===== src/rtl/cpack_pkg.sv =====
`default_nettype none
// ============================================================================
// Module      : cpack_pkg
// Description : Shared definitions for the cpack compressor / decompressor
//               pair: pattern encodings, dictionary geometry and the rule
//               that decides whether a code refreshes the dictionary.
// Revision    : 1.0 - initial release
// ============================================================================
package cpack_pkg;

    localparam int WORD_W     = 32;
    localparam int DICT_WORDS = 16;
    localparam int IDX_W      = 4;

    // Pattern codes; 6 and 7 are illegal and never produced by the encoder.
    typedef enum logic [2:0] {
        PAT_ZZZZ = 3'd0,
        PAT_ZZZX = 3'd1,
        PAT_MMMM = 3'd2,
        PAT_MMXX = 3'd3,
        PAT_MMMX = 3'd4,
        PAT_XXXX = 3'd5
    } pattern_e;

    // Only codes that carry new literal bytes push the word into the
    // dictionary; full matches and zero words would just duplicate entries.
    function automatic logic writes_dict(input logic [2:0] pat);
        return (pat == PAT_MMXX) || (pat == PAT_MMMX) || (pat == PAT_XXXX);
    endfunction

endpackage
`default_nettype wire


===== src/rtl/cpack_dict_fifo.sv =====
`default_nettype none
// ============================================================================
// Module      : cpack_dict_fifo
// Description : FIFO-replacement dictionary. WORDS x WIDTH register array with
//               a wrapping write pointer, synchronous clear, combinational
//               read port and a packed view of all entries.
// Ports       : clk/rst_n  - clock, asynchronous active-low reset
//               clear      - zero all entries and the pointer (wins over write)
//               wr_en/wr_data - write at the pointer, then advance it
//               rd_idx/rd_data - combinational read (pre-update contents)
//               dict_flat  - entry k at bits [k*WIDTH +: WIDTH]
// Revision    : 1.0 - initial release
// ============================================================================
module cpack_dict_fifo #(
    parameter int WIDTH = 32,
    parameter int WORDS = 16,
    parameter int IDX_W = 4
) (
    input  logic                   clk,
    input  logic                   rst_n,
    input  logic                   clear,
    input  logic                   wr_en,
    input  logic [WIDTH-1:0]       wr_data,
    input  logic [IDX_W-1:0]       rd_idx,
    output logic [WIDTH-1:0]       rd_data,
    output logic [WORDS*WIDTH-1:0] dict_flat
);

    logic [WIDTH-1:0] entries [WORDS];
    logic [IDX_W-1:0] wr_ptr;

    // WORDS is a power of two, so the pointer wraps 15 -> 0 on its own.
    always_ff @(posedge clk or negedge rst_n) begin
        if (!rst_n) begin
            for (int k = 0; k < WORDS; k++) begin
                entries[k] <= '0;
            end
            wr_ptr <= '0;
        end else if (clear) begin
            for (int k = 0; k < WORDS; k++) begin
                entries[k] <= '0;
            end
            wr_ptr <= '0;
        end else if (wr_en) begin
            entries[wr_ptr] <= wr_data;
            wr_ptr          <= wr_ptr + 1'b1;
        end
    end

    assign rd_data = entries[rd_idx];

    generate
        for (genvar k = 0; k < WORDS; k++) begin : g_pack
            assign dict_flat[k*WIDTH +: WIDTH] = entries[k];
        end
    endgenerate

endmodule
`default_nettype wire


===== src/rtl/cpack_word_decoder.sv =====
`default_nettype none
// ============================================================================
// Module      : cpack_word_decoder
// Description : Rebuilds 32-bit words from pre-parsed cpack codes and keeps a
//               dictionary in lock-step with the compressor's.
// Ports       : clk_i/rst_ni            - clock, async active-low reset
//               clear_i                 - block-boundary dictionary clear
//               in_valid_i/in_ready_o   - code handshake
//               pattern_i/index_i/literal_i - code fields
//               out_valid_o/out_ready_i/word_o - decoded word handshake
//               dictionary_o            - packed dictionary contents
//               err_o                   - sticky illegal-pattern flag
//               word_cnt_o              - words delivered downstream
// Revision    : 1.0 - initial release
// ============================================================================
module cpack_word_decoder #(
    parameter int WIDTH = 32,
    parameter int WORDS = 16,
    parameter int IDX_W = 4,
    parameter int CNT_W = 16
) (
    input  logic                   clk_i,
    input  logic                   rst_ni,
    input  logic                   clear_i,
    input  logic                   in_valid_i,
    output logic                   in_ready_o,
    input  logic [2:0]             pattern_i,
    input  logic [IDX_W-1:0]       index_i,
    input  logic [WIDTH-1:0]       literal_i,
    output logic                   out_valid_o,
    input  logic                   out_ready_i,
    output logic [WIDTH-1:0]       word_o,
    output logic [WORDS*WIDTH-1:0] dictionary_o,
    output logic                   err_o,
    output logic [CNT_W-1:0]       word_cnt_o
);

    import cpack_pkg::*;

    logic             accept;
    logic             dict_wr;
    logic             illegal;
    logic [WIDTH-1:0] dict_word;
    logic [WIDTH-1:0] dec_word;

    // The output slot frees up in the same cycle it is drained.
    assign in_ready_o = !out_valid_o || out_ready_i;
    assign accept     = in_valid_i && in_ready_o;
    assign dict_wr    = accept && writes_dict(pattern_i);

    cpack_dict_fifo #(
        .WIDTH (WIDTH),
        .WORDS (WORDS),
        .IDX_W (IDX_W)
    ) u_dict (
        .clk       (clk_i),
        .rst_n     (rst_ni),
        .clear     (clear_i),
        .wr_en     (dict_wr),
        .wr_data   (dec_word),
        .rd_idx    (index_i),
        .rd_data   (dict_word),
        .dict_flat (dictionary_o)
    );

    // Decode against the current (pre-update) dictionary contents.
    always_comb begin
        dec_word = '0;
        illegal  = 1'b0;
        case (pattern_i)
            PAT_ZZZZ: dec_word = '0;
            PAT_ZZZX: dec_word = {{(WIDTH-8){1'b0}}, literal_i[7:0]};
            PAT_MMMM: dec_word = dict_word;
            PAT_MMXX: dec_word = {dict_word[WIDTH-1:16], literal_i[15:0]};
            PAT_MMMX: dec_word = {dict_word[WIDTH-1:8], literal_i[7:0]};
            PAT_XXXX: dec_word = literal_i;
            default:  illegal  = 1'b1;
        endcase
    end

    always_ff @(posedge clk_i or negedge rst_ni) begin
        if (!rst_ni) begin
            out_valid_o <= 1'b0;
            word_o      <= '0;
            err_o       <= 1'b0;
            word_cnt_o  <= '0;
        end else begin
            if (out_valid_o && out_ready_i) begin
                word_cnt_o <= word_cnt_o + 1'b1;
            end
            if (accept) begin
                out_valid_o <= 1'b1;
                word_o      <= dec_word;
                if (illegal) begin
                    err_o <= 1'b1;
                end
            end else if (out_ready_i) begin
                out_valid_o <= 1'b0;
            end
        end
    end

endmodule
`default_nettype wire


===== config.mk =====
export PLATFORM = asap7
export DESIGN_NAME = cpack_word_decoder
export DESIGN_NICKNAME = d
export VERILOG_FILES = /design/src/rtl/cpack_pkg.sv /design/src/rtl/cpack_dict_fifo.sv /design/src/rtl/cpack_word_decoder.sv
export SDC_FILE = /design/constraint.sdc
export NUM_CORES = 1
export LEC_CHECK = 0
export BUFFER_PORTS_ARGS = -buffer_cell BUFx2_ASAP7_75t_R
export CORE_UTILIZATION = 55
export CORNER = BC
export DETAILED_ROUTE_END_ITERATION = 10
export GPL_TIMING_DRIVEN = 0
export MAX_ROUTING_LAYER = M5
export PLACE_DENSITY_LB_ADDON = 0.05
export SLEW_MARGIN = 20
export SYNTH_ARGS = -nofsm -noshare
export SYNTH_HDL_FRONTEND = slang
export SYNTH_HIERARCHICAL = 1
export SYNTH_MINIMUM_KEEP_SIZE = 0
export SYNTH_SLANG_ARGS = --single-unit

===== constraint.sdc =====
# times in ps, capacitances in fF
create_clock -name clk_i -period 370 [get_ports clk_i]
set_clock_uncertainty 20 [all_clocks]
set_input_delay 0 -clock clk_i [delete_from_list [all_inputs] [get_ports clk_i]]
set_output_delay 0 -clock clk_i [all_outputs]
set_load 3 [all_outputs]

==> results.cfg, run 1 <==
[run_status]
status = completed

[logic_synthesis]
synth_area_um2 = 462
synthArstFlopShare = 1.00
yosys_warnings = 33
post-synth-top-count-cell = NAND2x1
avgSynthCellArea_um2 = 0.138
netlist.area_leader.share = 0.465
synthTopCellsByArea = DFFASRHQNx1 (46%), OA211x2 (19%), NAND2x1 (15%)
synth_common_cells = NAND2x1 (773), OA211x2 (768), INVx1 (571)
netlist.top_cell.by_area = DFFASRHQNx1
synthCells = 3341
synthFlopType = DFFASRHQNx1
ys_types = 30
yosysSeqAreaShare = 0.465
ys_ff_latch = 566

[finish]
syn2layout_area_growth_pct = 22.9
diodes = 0
drive_gt1_frac = 0.447
final_nets = 4783

[sta]
hold_viol = 0
rsz0062_at_grt = no
holdWs_ps = 3.48
maxSlewViolCount = 0
max_freq_mhz = 2920
finalSetupViolCount = 0
relSlewSlack = 0.155
finalCriticalPeriod_ps = 342
finalCritPeriodShare = 0.925
tightest_slew_ps = 270

[critical_path]
crit_start = out_valid_o
rr_startpoint = out_valid_o
worstPathArrival_ps = 388
start_kind = register
cp_max_fo = 10
crit_path_end_kind = register
rrSetupSlack_ps = 28
reg2reg_depth = 11
required_ps = 415
criticalPathCategory = register to register
r2r_end = u_dict/dict_flat[222]

[global_routing]
grt_pass1_vias = 33906
grt_overflow = 0
grt_max_degree = 99
gr-usage-all-layers = 0.253
grt_pass1_wl_um = 22400

[placed_design]
port_buffers = 604
place.gp.congestion = 0.727
place.detailed.hpwl_um = 12900

[power_and_ir_drop]
p_total_mw = 4.12
p_per_area_nw_per_um2 = 7260
p_leak_nw = 309
peakVddDrop_v = 0.00795

[clocking]
cts-root-buf = BUFx8
cts.sink_count = 566
h-tree-depth = 1
clock_latency_ps = 82
cts_buffers = 30
postCtsSetupBuffers = 0
cts_tree = done
clk_pin_slew_worst_paths_ps = 16
cts_max_path_buffers = 3

[die]
top_level_ports = 607
rows = 107
die_w_um = 31.0
start_util = 0.552
core_um2 = 836
fp.dieH_um = 31.0
die-area_um2 = 959

[drt]
wl_um = 16200
wire_per_inst_um = 3.22
vias = 40438
drtAntennaViolNets = 0
drtIter0Drc = 1411
drcViolationCount = 0
vias_per_cell = 8.04
first_pass_iters = 5

[run]
drv_cap = 0

[worst_hold_path]
hold_class = input pin to asynchronous set/reset pin
[cell families after synthesis]
logic type | synth area share
and+or+nand+nor | 0.174
AOI/OAI and AO/OA | 0.239
xor gates and xnor gates | 0.00543
DFF | 0.465
buffers and inverters | 0.116
other | 0.000189
[final cells by class]
class | count | area (um2)
plain buffers | 326 | 28.6
clock buffers | 49 | 12.2
clock inverters | 7 | 0.583
fillers | 4813 | 269
inverters | 573 | 25.1
multi-input cells | 1874 | 193
flip-flops and latches | 566 | 215
well taps | 268 | 7.81
tie cells | 566 | 24.8
repair buffers | 802 | 60.3
[worst max path at each step]
stage	endpoint
2_1_floorplan	u_dict/dict_flat[323]
3_3_place_gp	u_dict/dict_flat[217]
3_5_place_dp	u_dict/dict_flat[218]
4_1_cts	u_dict/dict_flat[197]
5_1_grt	u_dict/dict_flat[489]
6_report	u_dict/dict_flat[222]
[placed cells by master (no fill, tap or decap), drive strengths merged]
cell          n
BUF        1177
NAND2       774
OA211       768
INV         580
DFFASRHQN   566
TIEHI       566
AND2         72
OA33         64
AO21         61
AND3         26
OA21         24
AO22         16
OR4          14
XNOR2        14
OR3          13
AO221         8
OR5           7
OR2           6
OAI21         3
NOR2          1
XOR2          1
NAND3         1
AOI21         1
[critical path, cell delays in order, from the launching register on]
cell	delay, ps
DFFASRHQNx1	51
OR2x2	20
BUFx2	22
AND2x2	31
AND2x2	22
BUFx6f	16
NAND2x2	12
OR4x1	32
BUFx3	24
BUFx4f	23
NAND2x1	12
OA211x2	21
[where the power goes]
group	leakage (nW)	internal, mW	switching (mW)
combinational	239	0.363	0.561
clock	12.4	0.936	0.844
sequential	57.2	1.38	0.0351
total	309	2.68	1.44
[per-layer routing]
layer / up-vias / track usage / routed length, um
M7: - / - / 0
M6: 0 / - / 0
M5: 0 / 0.0435 / 627
M4: 541 / 0.0646 / 2880
M3: 4354 / 0.402 / 7880
M2: 22152 / 0.442 / 4810
M1: 13391 / - / -
[registers in the layout, summed over array words and instances (netlist names)]
| signal | flops |
|---|---|
| out_valid_o | 1 |
| err_o | 1 |
| u_dict/dict_flat | 512 |
| word_cnt_o | 16 |
| u_dict/wr_ptr | 4 |
| word_o | 32 |
[what timing repair did]
action / 4_1_cts / 5_1_grt
hold endpoints to repair: 893 / 0
hold buffers: 191 / 0
resized for setup: 0 / 0
[metrics by stage]
| step | TNS (ps) | utilization | std cells | cell area (um2) | setup slack, ps |
|---|---|---|---|---|---|
| 2_1_floorplan | 0 | - | 3905 | 486 | 82.7 |
| 3_3_place_gp | -211613 | 0.644 | 4777 | 538 | -463 |
| 3_5_place_dp | 0 | 0.647 | 4784 | 541 | 42.7 |
| 4_1_cts | 0 | 0.679 | 5031 | 567 | 35.8 |
| 5_1_grt | 0 | 0.679 | 5031 | 567 | 23.6 |
| 6_report | 0 | 0.679 | 5031 | 567 | 27.8 |
No activity file was read; power rests on OpenSTA's default activity.
==> inputs of run 2 (changes only) <==
Settings changed: CELL_PAD_IN_SITES_DETAIL_PLACEMENT from default to 0, CELL_PAD_IN_SITES_GLOBAL_PLACEMENT from default to 1, CORE_UTILIZATION 55 to 46.
==> run 2 against run 1 <==
  * Cell count rose by 0.66%
  * Clock power barely moved
  * Routed wire length rose by 4.6%
  * Hold slack improved by 6.1 ps
  * Utilization fell by 11 points
  * Via count barely moved
  * Clock-buffer cell count fell by 7
  * Sequential cell count did not move
  * Sequential power barely moved
  * Largest power group unchanged
==> results.cfg, run 2 (synthesized netlist as in run 1, its figures left out) <==
[finish]
final_cells = 5064
fillers = 6020
fin_area_um2 = 569
layout_commonest_cell = BUFx2
diodes = 0
drive_gt1_frac = 0.448
multi_input_area_um2 = 193
utilization = 0.569
final_nets = 4794
layout_common_cells = BUFx2 (1023), NAND2x1 (773), OA211x2 (768)
syn2layout_area_growth_pct = 23.2
regArea_um2 = 215
largest_register_ffs = 512

[die]
top_level_ports = 607
fp.dieH_um = 33.7
rows = 117
die_w_um = 33.7
core_um2 = 1000
die-area_um2 = 1130
start_util = 0.462

[critical_path]
crit_chain = OR2x2 > BUFx2 > AND2x2 > AND2x2 > BUFx6f > NAND2x2 > OR4x1 > BUFx3 > BUFx4f > NAND2x1 > OA211x2
rrSetupSlack_ps = 27
crit_path_end_kind = register
cp.depth = 11
path_buf_inv = 4
criticalPathCategory = register to register
path_delay_family = simple AND/OR/NAND/NOR gates
required_ps = 416
critPathMostFrequentCell = AND2x2
cp_max_fo = 10
reg2reg_depth = 11
start_kind = register
worst_path_largest_cell_delay_ps = 51
worstPathArrival_ps = 390
cp_slowest_cell = DFFASRHQNx1

[sta]
finalCritPeriodShare = 0.928
rsz0062_at_grt = no
max_freq_mhz = 2910
tightest_slew_ps = 243
worst_slack_ps = 26.6
finalCriticalPeriod_ps = 343
hold_viol = 0
maxSlewViolCount = 0
finalSetupViolCount = 0
relSlewSlack = 0.241
holdWs_ps = 9.59
tns_ps = 0

[clocking]
cts.sink_count = 566
h-tree-depth = 1
clk_pin_slew_worst_paths_ps = 14
cts_tree = done
clock_latency_ps = 84
postCtsSetupBuffers = 0
ctsHoldBuffers = 202
cts_buffers = 31
cts_max_path_buffers = 3
cts-root-buf = BUFx8

[run]
drv_cap = 0

[global_routing]
grt_pass1_wl_um = 23100
grt_overflow = 0
grt_max_degree = 90
grt_pass1_vias = 33701
gr-usage-all-layers = 0.223

[power_and_ir_drop]
p_leak_nw = 309
p_total_mw = 4.14
peakVddDrop_v = 0.00481
p_per_area_nw_per_um2 = 7280

[drt]
wl_um = 16900
vias_per_cell = 7.98
drcViolationCount = 0
drtIter0Drc = 1478
wire_per_inst_um = 3.34
first_pass_iters = 6
vias = 40409
drtAntennaViolNets = 0

[worst_hold_path]
hold_class = input pin to register
hold_path_depth = 8

[placed_design]
dp_slack_ps = 41.6
postPlaceCellArea_um2 = 541
place.detailed.hpwl_um = 13500
dpl.cell_count = 4808
port_buffers = 604
place.gp.congestion = 0.766

[run_status]
status = completed
## run 2: changes by cell type in the layout (fill, tap and decap cells not counted)
| cell | change |
|---|---|
| INVx5 | +1 |
| BUFx8 | +2 |
| INVx4 | +1 |
| CKINVDCx10 | +1 |
| BUFx16f | -1 |
| BUFx2 | +2 |
| INVx3 | +2 |
## run 2: path summary, 6_finish.rpt
kind | endpoint | startpoint
hold reg to reg | word_cnt_o[15] | word_cnt_o[15]
max in group asynchronous | u_dict/dict_flat[220] | rst_ni
setup reg to reg | u_dict/dict_flat[219] | out_valid_o
min in group asynchronous | u_dict/dict_flat[455] | rst_ni
setup / recovery | u_dict/dict_flat[219] | out_valid_o
hold / removal | u_dict/dict_flat[22] | literal_i[22]
## run 2: worst register-to-register path, delay by kind of cell, from the launching register on
kind	cells	stage delay, ps
compound gates	1	20
buf+inv	4	91
flops	1	51
simple gates	6	147
## run 2: final cells by class
| class | count | share of cell area |
|---|---|---|
| plain buffers | 326 | 0.0503 |
| clock buffers | 42 | 0.0206 |
| clock inverters | 12 | 0.00223 |
| inverters | 573 | 0.0441 |
| multi-input cells | 1874 | 0.340 |
| flip-flops and latches | 566 | 0.377 |
| well taps | 293 | 0.0150 |
| tie cells | 566 | 0.0435 |
| repair buffers | 812 | 0.107 |
## run 2: report_power, final
| group | internal [mW] | switching, mW |
|---|---|---|
| sequential | 1.38 | 0.0354 |
| combinational | 0.367 | 0.565 |
| clock | 0.924 | 0.869 |
| total | 2.67 | 1.47 |
## run 2: per-layer routing
metal | wire length, um | vias up | track usage
M6 | 0 | 0 | -
M2 | 5860 | 22690 | 0.401
M4 | 2340 | 499 | 0.0523
M1 | - | 13408 | -
M5 | 543 | 0 | 0.0343
M7 | 0 | - | -
M3 | 8190 | 3812 | 0.350
==> inputs of run 3 (changes only) <==
Settings changed: PLACE_DENSITY_LB_ADDON 0.05 to 0.1.
==> run 3 against run 2 <==
  * Sequential cell count did not move
  * Sequential share of layout area barely moved
  * Largest power group unchanged
  * Global-route usage rose by 0.088 points
  * Die area did not move
  * Fmax rose by 0.82%
  * Utilization barely moved
==> results.cfg, run 3 (synthesized netlist as in run 1, its figures left out) <==
[power_and_ir_drop]
pwr-share-seq = 0.333
p_leak_nw = 310
internal_power_mw = 2.77
p_switching_mw = 1.49
switching_share = 0.349
p_total_mw = 4.26
peakVddDrop_v = 0.00580
clock_power_share = 0.451
p_per_area_nw_per_um2 = 7500
combPwrFrac = 0.216

[drt]
vias = 40125
wire_per_inst_um = 3.35
first_pass_iters = 4
vias_per_cell = 7.97
drtAntennaViolNets = 0
drcViolationCount = 0
drtIter0Drc = 1441
wl_um = 16900

[placed_design]
place.gp.congestion = 0.749
place.detailed.hpwl_um = 13500
dp_slack_ps = 41.2
port_buffers = 604

[sta]
finalSetupViolCount = 0
rsz0062_at_grt = no
finalCriticalPeriod_ps = 341
hold_viol = 0
tightest_slew_ps = 256
max_freq_mhz = 2940
finalCritPeriodShare = 0.921
tns_ps = 0
maxSlewViolCount = 0
worst_slack_ps = 29.3
relSlewSlack = 0.201

[die]
die-area_um2 = 1130
core_um2 = 1000
top_level_ports = 607
die_w_um = 33.7
rows = 117
start_util = 0.462
fp.dieH_um = 33.7

[global_routing]
grt_pass1_wl_um = 23200
gr-usage-all-layers = 0.224
grt_max_degree = 98
grt_pass1_vias = 33532
grt_overflow = 0

[clocking]
cts_max_path_buffers = 3
h-tree-depth = 2
cts.sink_count = 566
cts-root-buf = BUFx8
clk_pin_slew_worst_paths_ps = 15
postCtsSetupBuffers = 0
cts_tree = done
cts_buffers = 34
clock_latency_ps = 75

[critical_path]
cp_max_fo = 10
criticalPathCategory = register to register
worstPathArrival_ps = 379
crit_path_end_kind = register
required_ps = 408
rr_startpoint = out_valid_o
start_kind = register
crit_start = out_valid_o

[finish]
fillers = 5858
layout_commonest_cell = BUFx2
final_nets = 4763
syn2layout_area_growth_pct = 23.1
largest_register_ffs = 512
utilization = 0.569
diodes = 0
drive_gt1_frac = 0.445
layout_common_cells = BUFx2 (990), NAND2x1 (773), OA211x2 (768)

[run]
drv_cap = 0

[run_status]
status = completed

[worst_hold_path]
hold_class = input pin to asynchronous set/reset pin
## run 3: cell types whose count changed in the layout (fill, tap and decap cells not counted), sizes merged
cell and delta:
BUF -26, INV -1
## run 3: final timing paths
kind	end	slack, ps	cells past startpoint
min in group clk_i	word_o[23]	9	7
setup reg to reg	u_dict/dict_flat[219]	29	11
setup / recovery	u_dict/dict_flat[219]	29	11
hold reg to reg	word_cnt_o[15]	22	2
max in group asynchronous	u_dict/dict_flat[145]	97	11
hold / removal	u_dict/dict_flat[452]	8	9
## run 3: final cells by class
type / count / area [um2] / area share
Buffer: 326 / 28.6 / 0.0503
Clock buffer: 50 / 13.3 / 0.0234
Clock inverter: 11 / 1.34 / 0.00236
Inverter: 573 / 25.1 / 0.0441
Multi-Input combinational cell: 1874 / 193 / 0.340
Sequential cell: 566 / 215 / 0.377
Tap cell: 293 / 8.54 / 0.0150
Tie cell: 566 / 24.8 / 0.0435
Timing Repair Buffer: 778 / 58.9 / 0.104
## run 3: power by group through the flow
stage          combinational [mW]  sequential [mW]  clock (mW)
2_1_floorplan               0.595             1.45           0
3_3_place_gp                0.840             1.46           0
3_5_place_dp                0.852             1.45           0
4_1_cts                     0.904             1.42        1.92
5_1_grt                     0.953             1.42        1.98
6_report                    0.921             1.42        1.92
## run 3: what timing repair did
action,4_1_cts,5_1_grt
hold endpoints to repair,684,0
hold buffers,166,0
endpoints found under the setup margin,0,0
## run 3: critical path: stages (launching register included)
cell and delay (ps):
DFFASRHQNx1 50, OR2x2 20, BUFx2 22, AND2x2 32, AND2x2 22, BUFx6f 16
NAND2x2 12, OR4x1 33, BUFx3 24, BUFx4f 24, NAND2x1 12, OA211x2 20
## run 3: metal layers
metal / routed length (um) / part of all wire / up-vias / GRT usage
M7: 0 / 0 / - / -
M6: 0 / 0 / 0 / -
M5: 554 / 0.033 / 0 / 0.0340
M4: 2330 / 0.14 / 502 / 0.0534
M3: 8140 / 0.48 / 3716 / 0.350
M2: 5870 / 0.35 / 22557 / 0.404
M1: - / - / 13350 / -
## run 3: through the flow
stage                     cells  hold WS (ps)  cell area, um2
after detailed placement   4808         -11.7             541
final                      5037          8.46             569
after global routing       5037          4.63             569
after floorplan            3905         -36.9             486
after CTS                  5035         0.130             568
after global placement     4802         -11.3             539
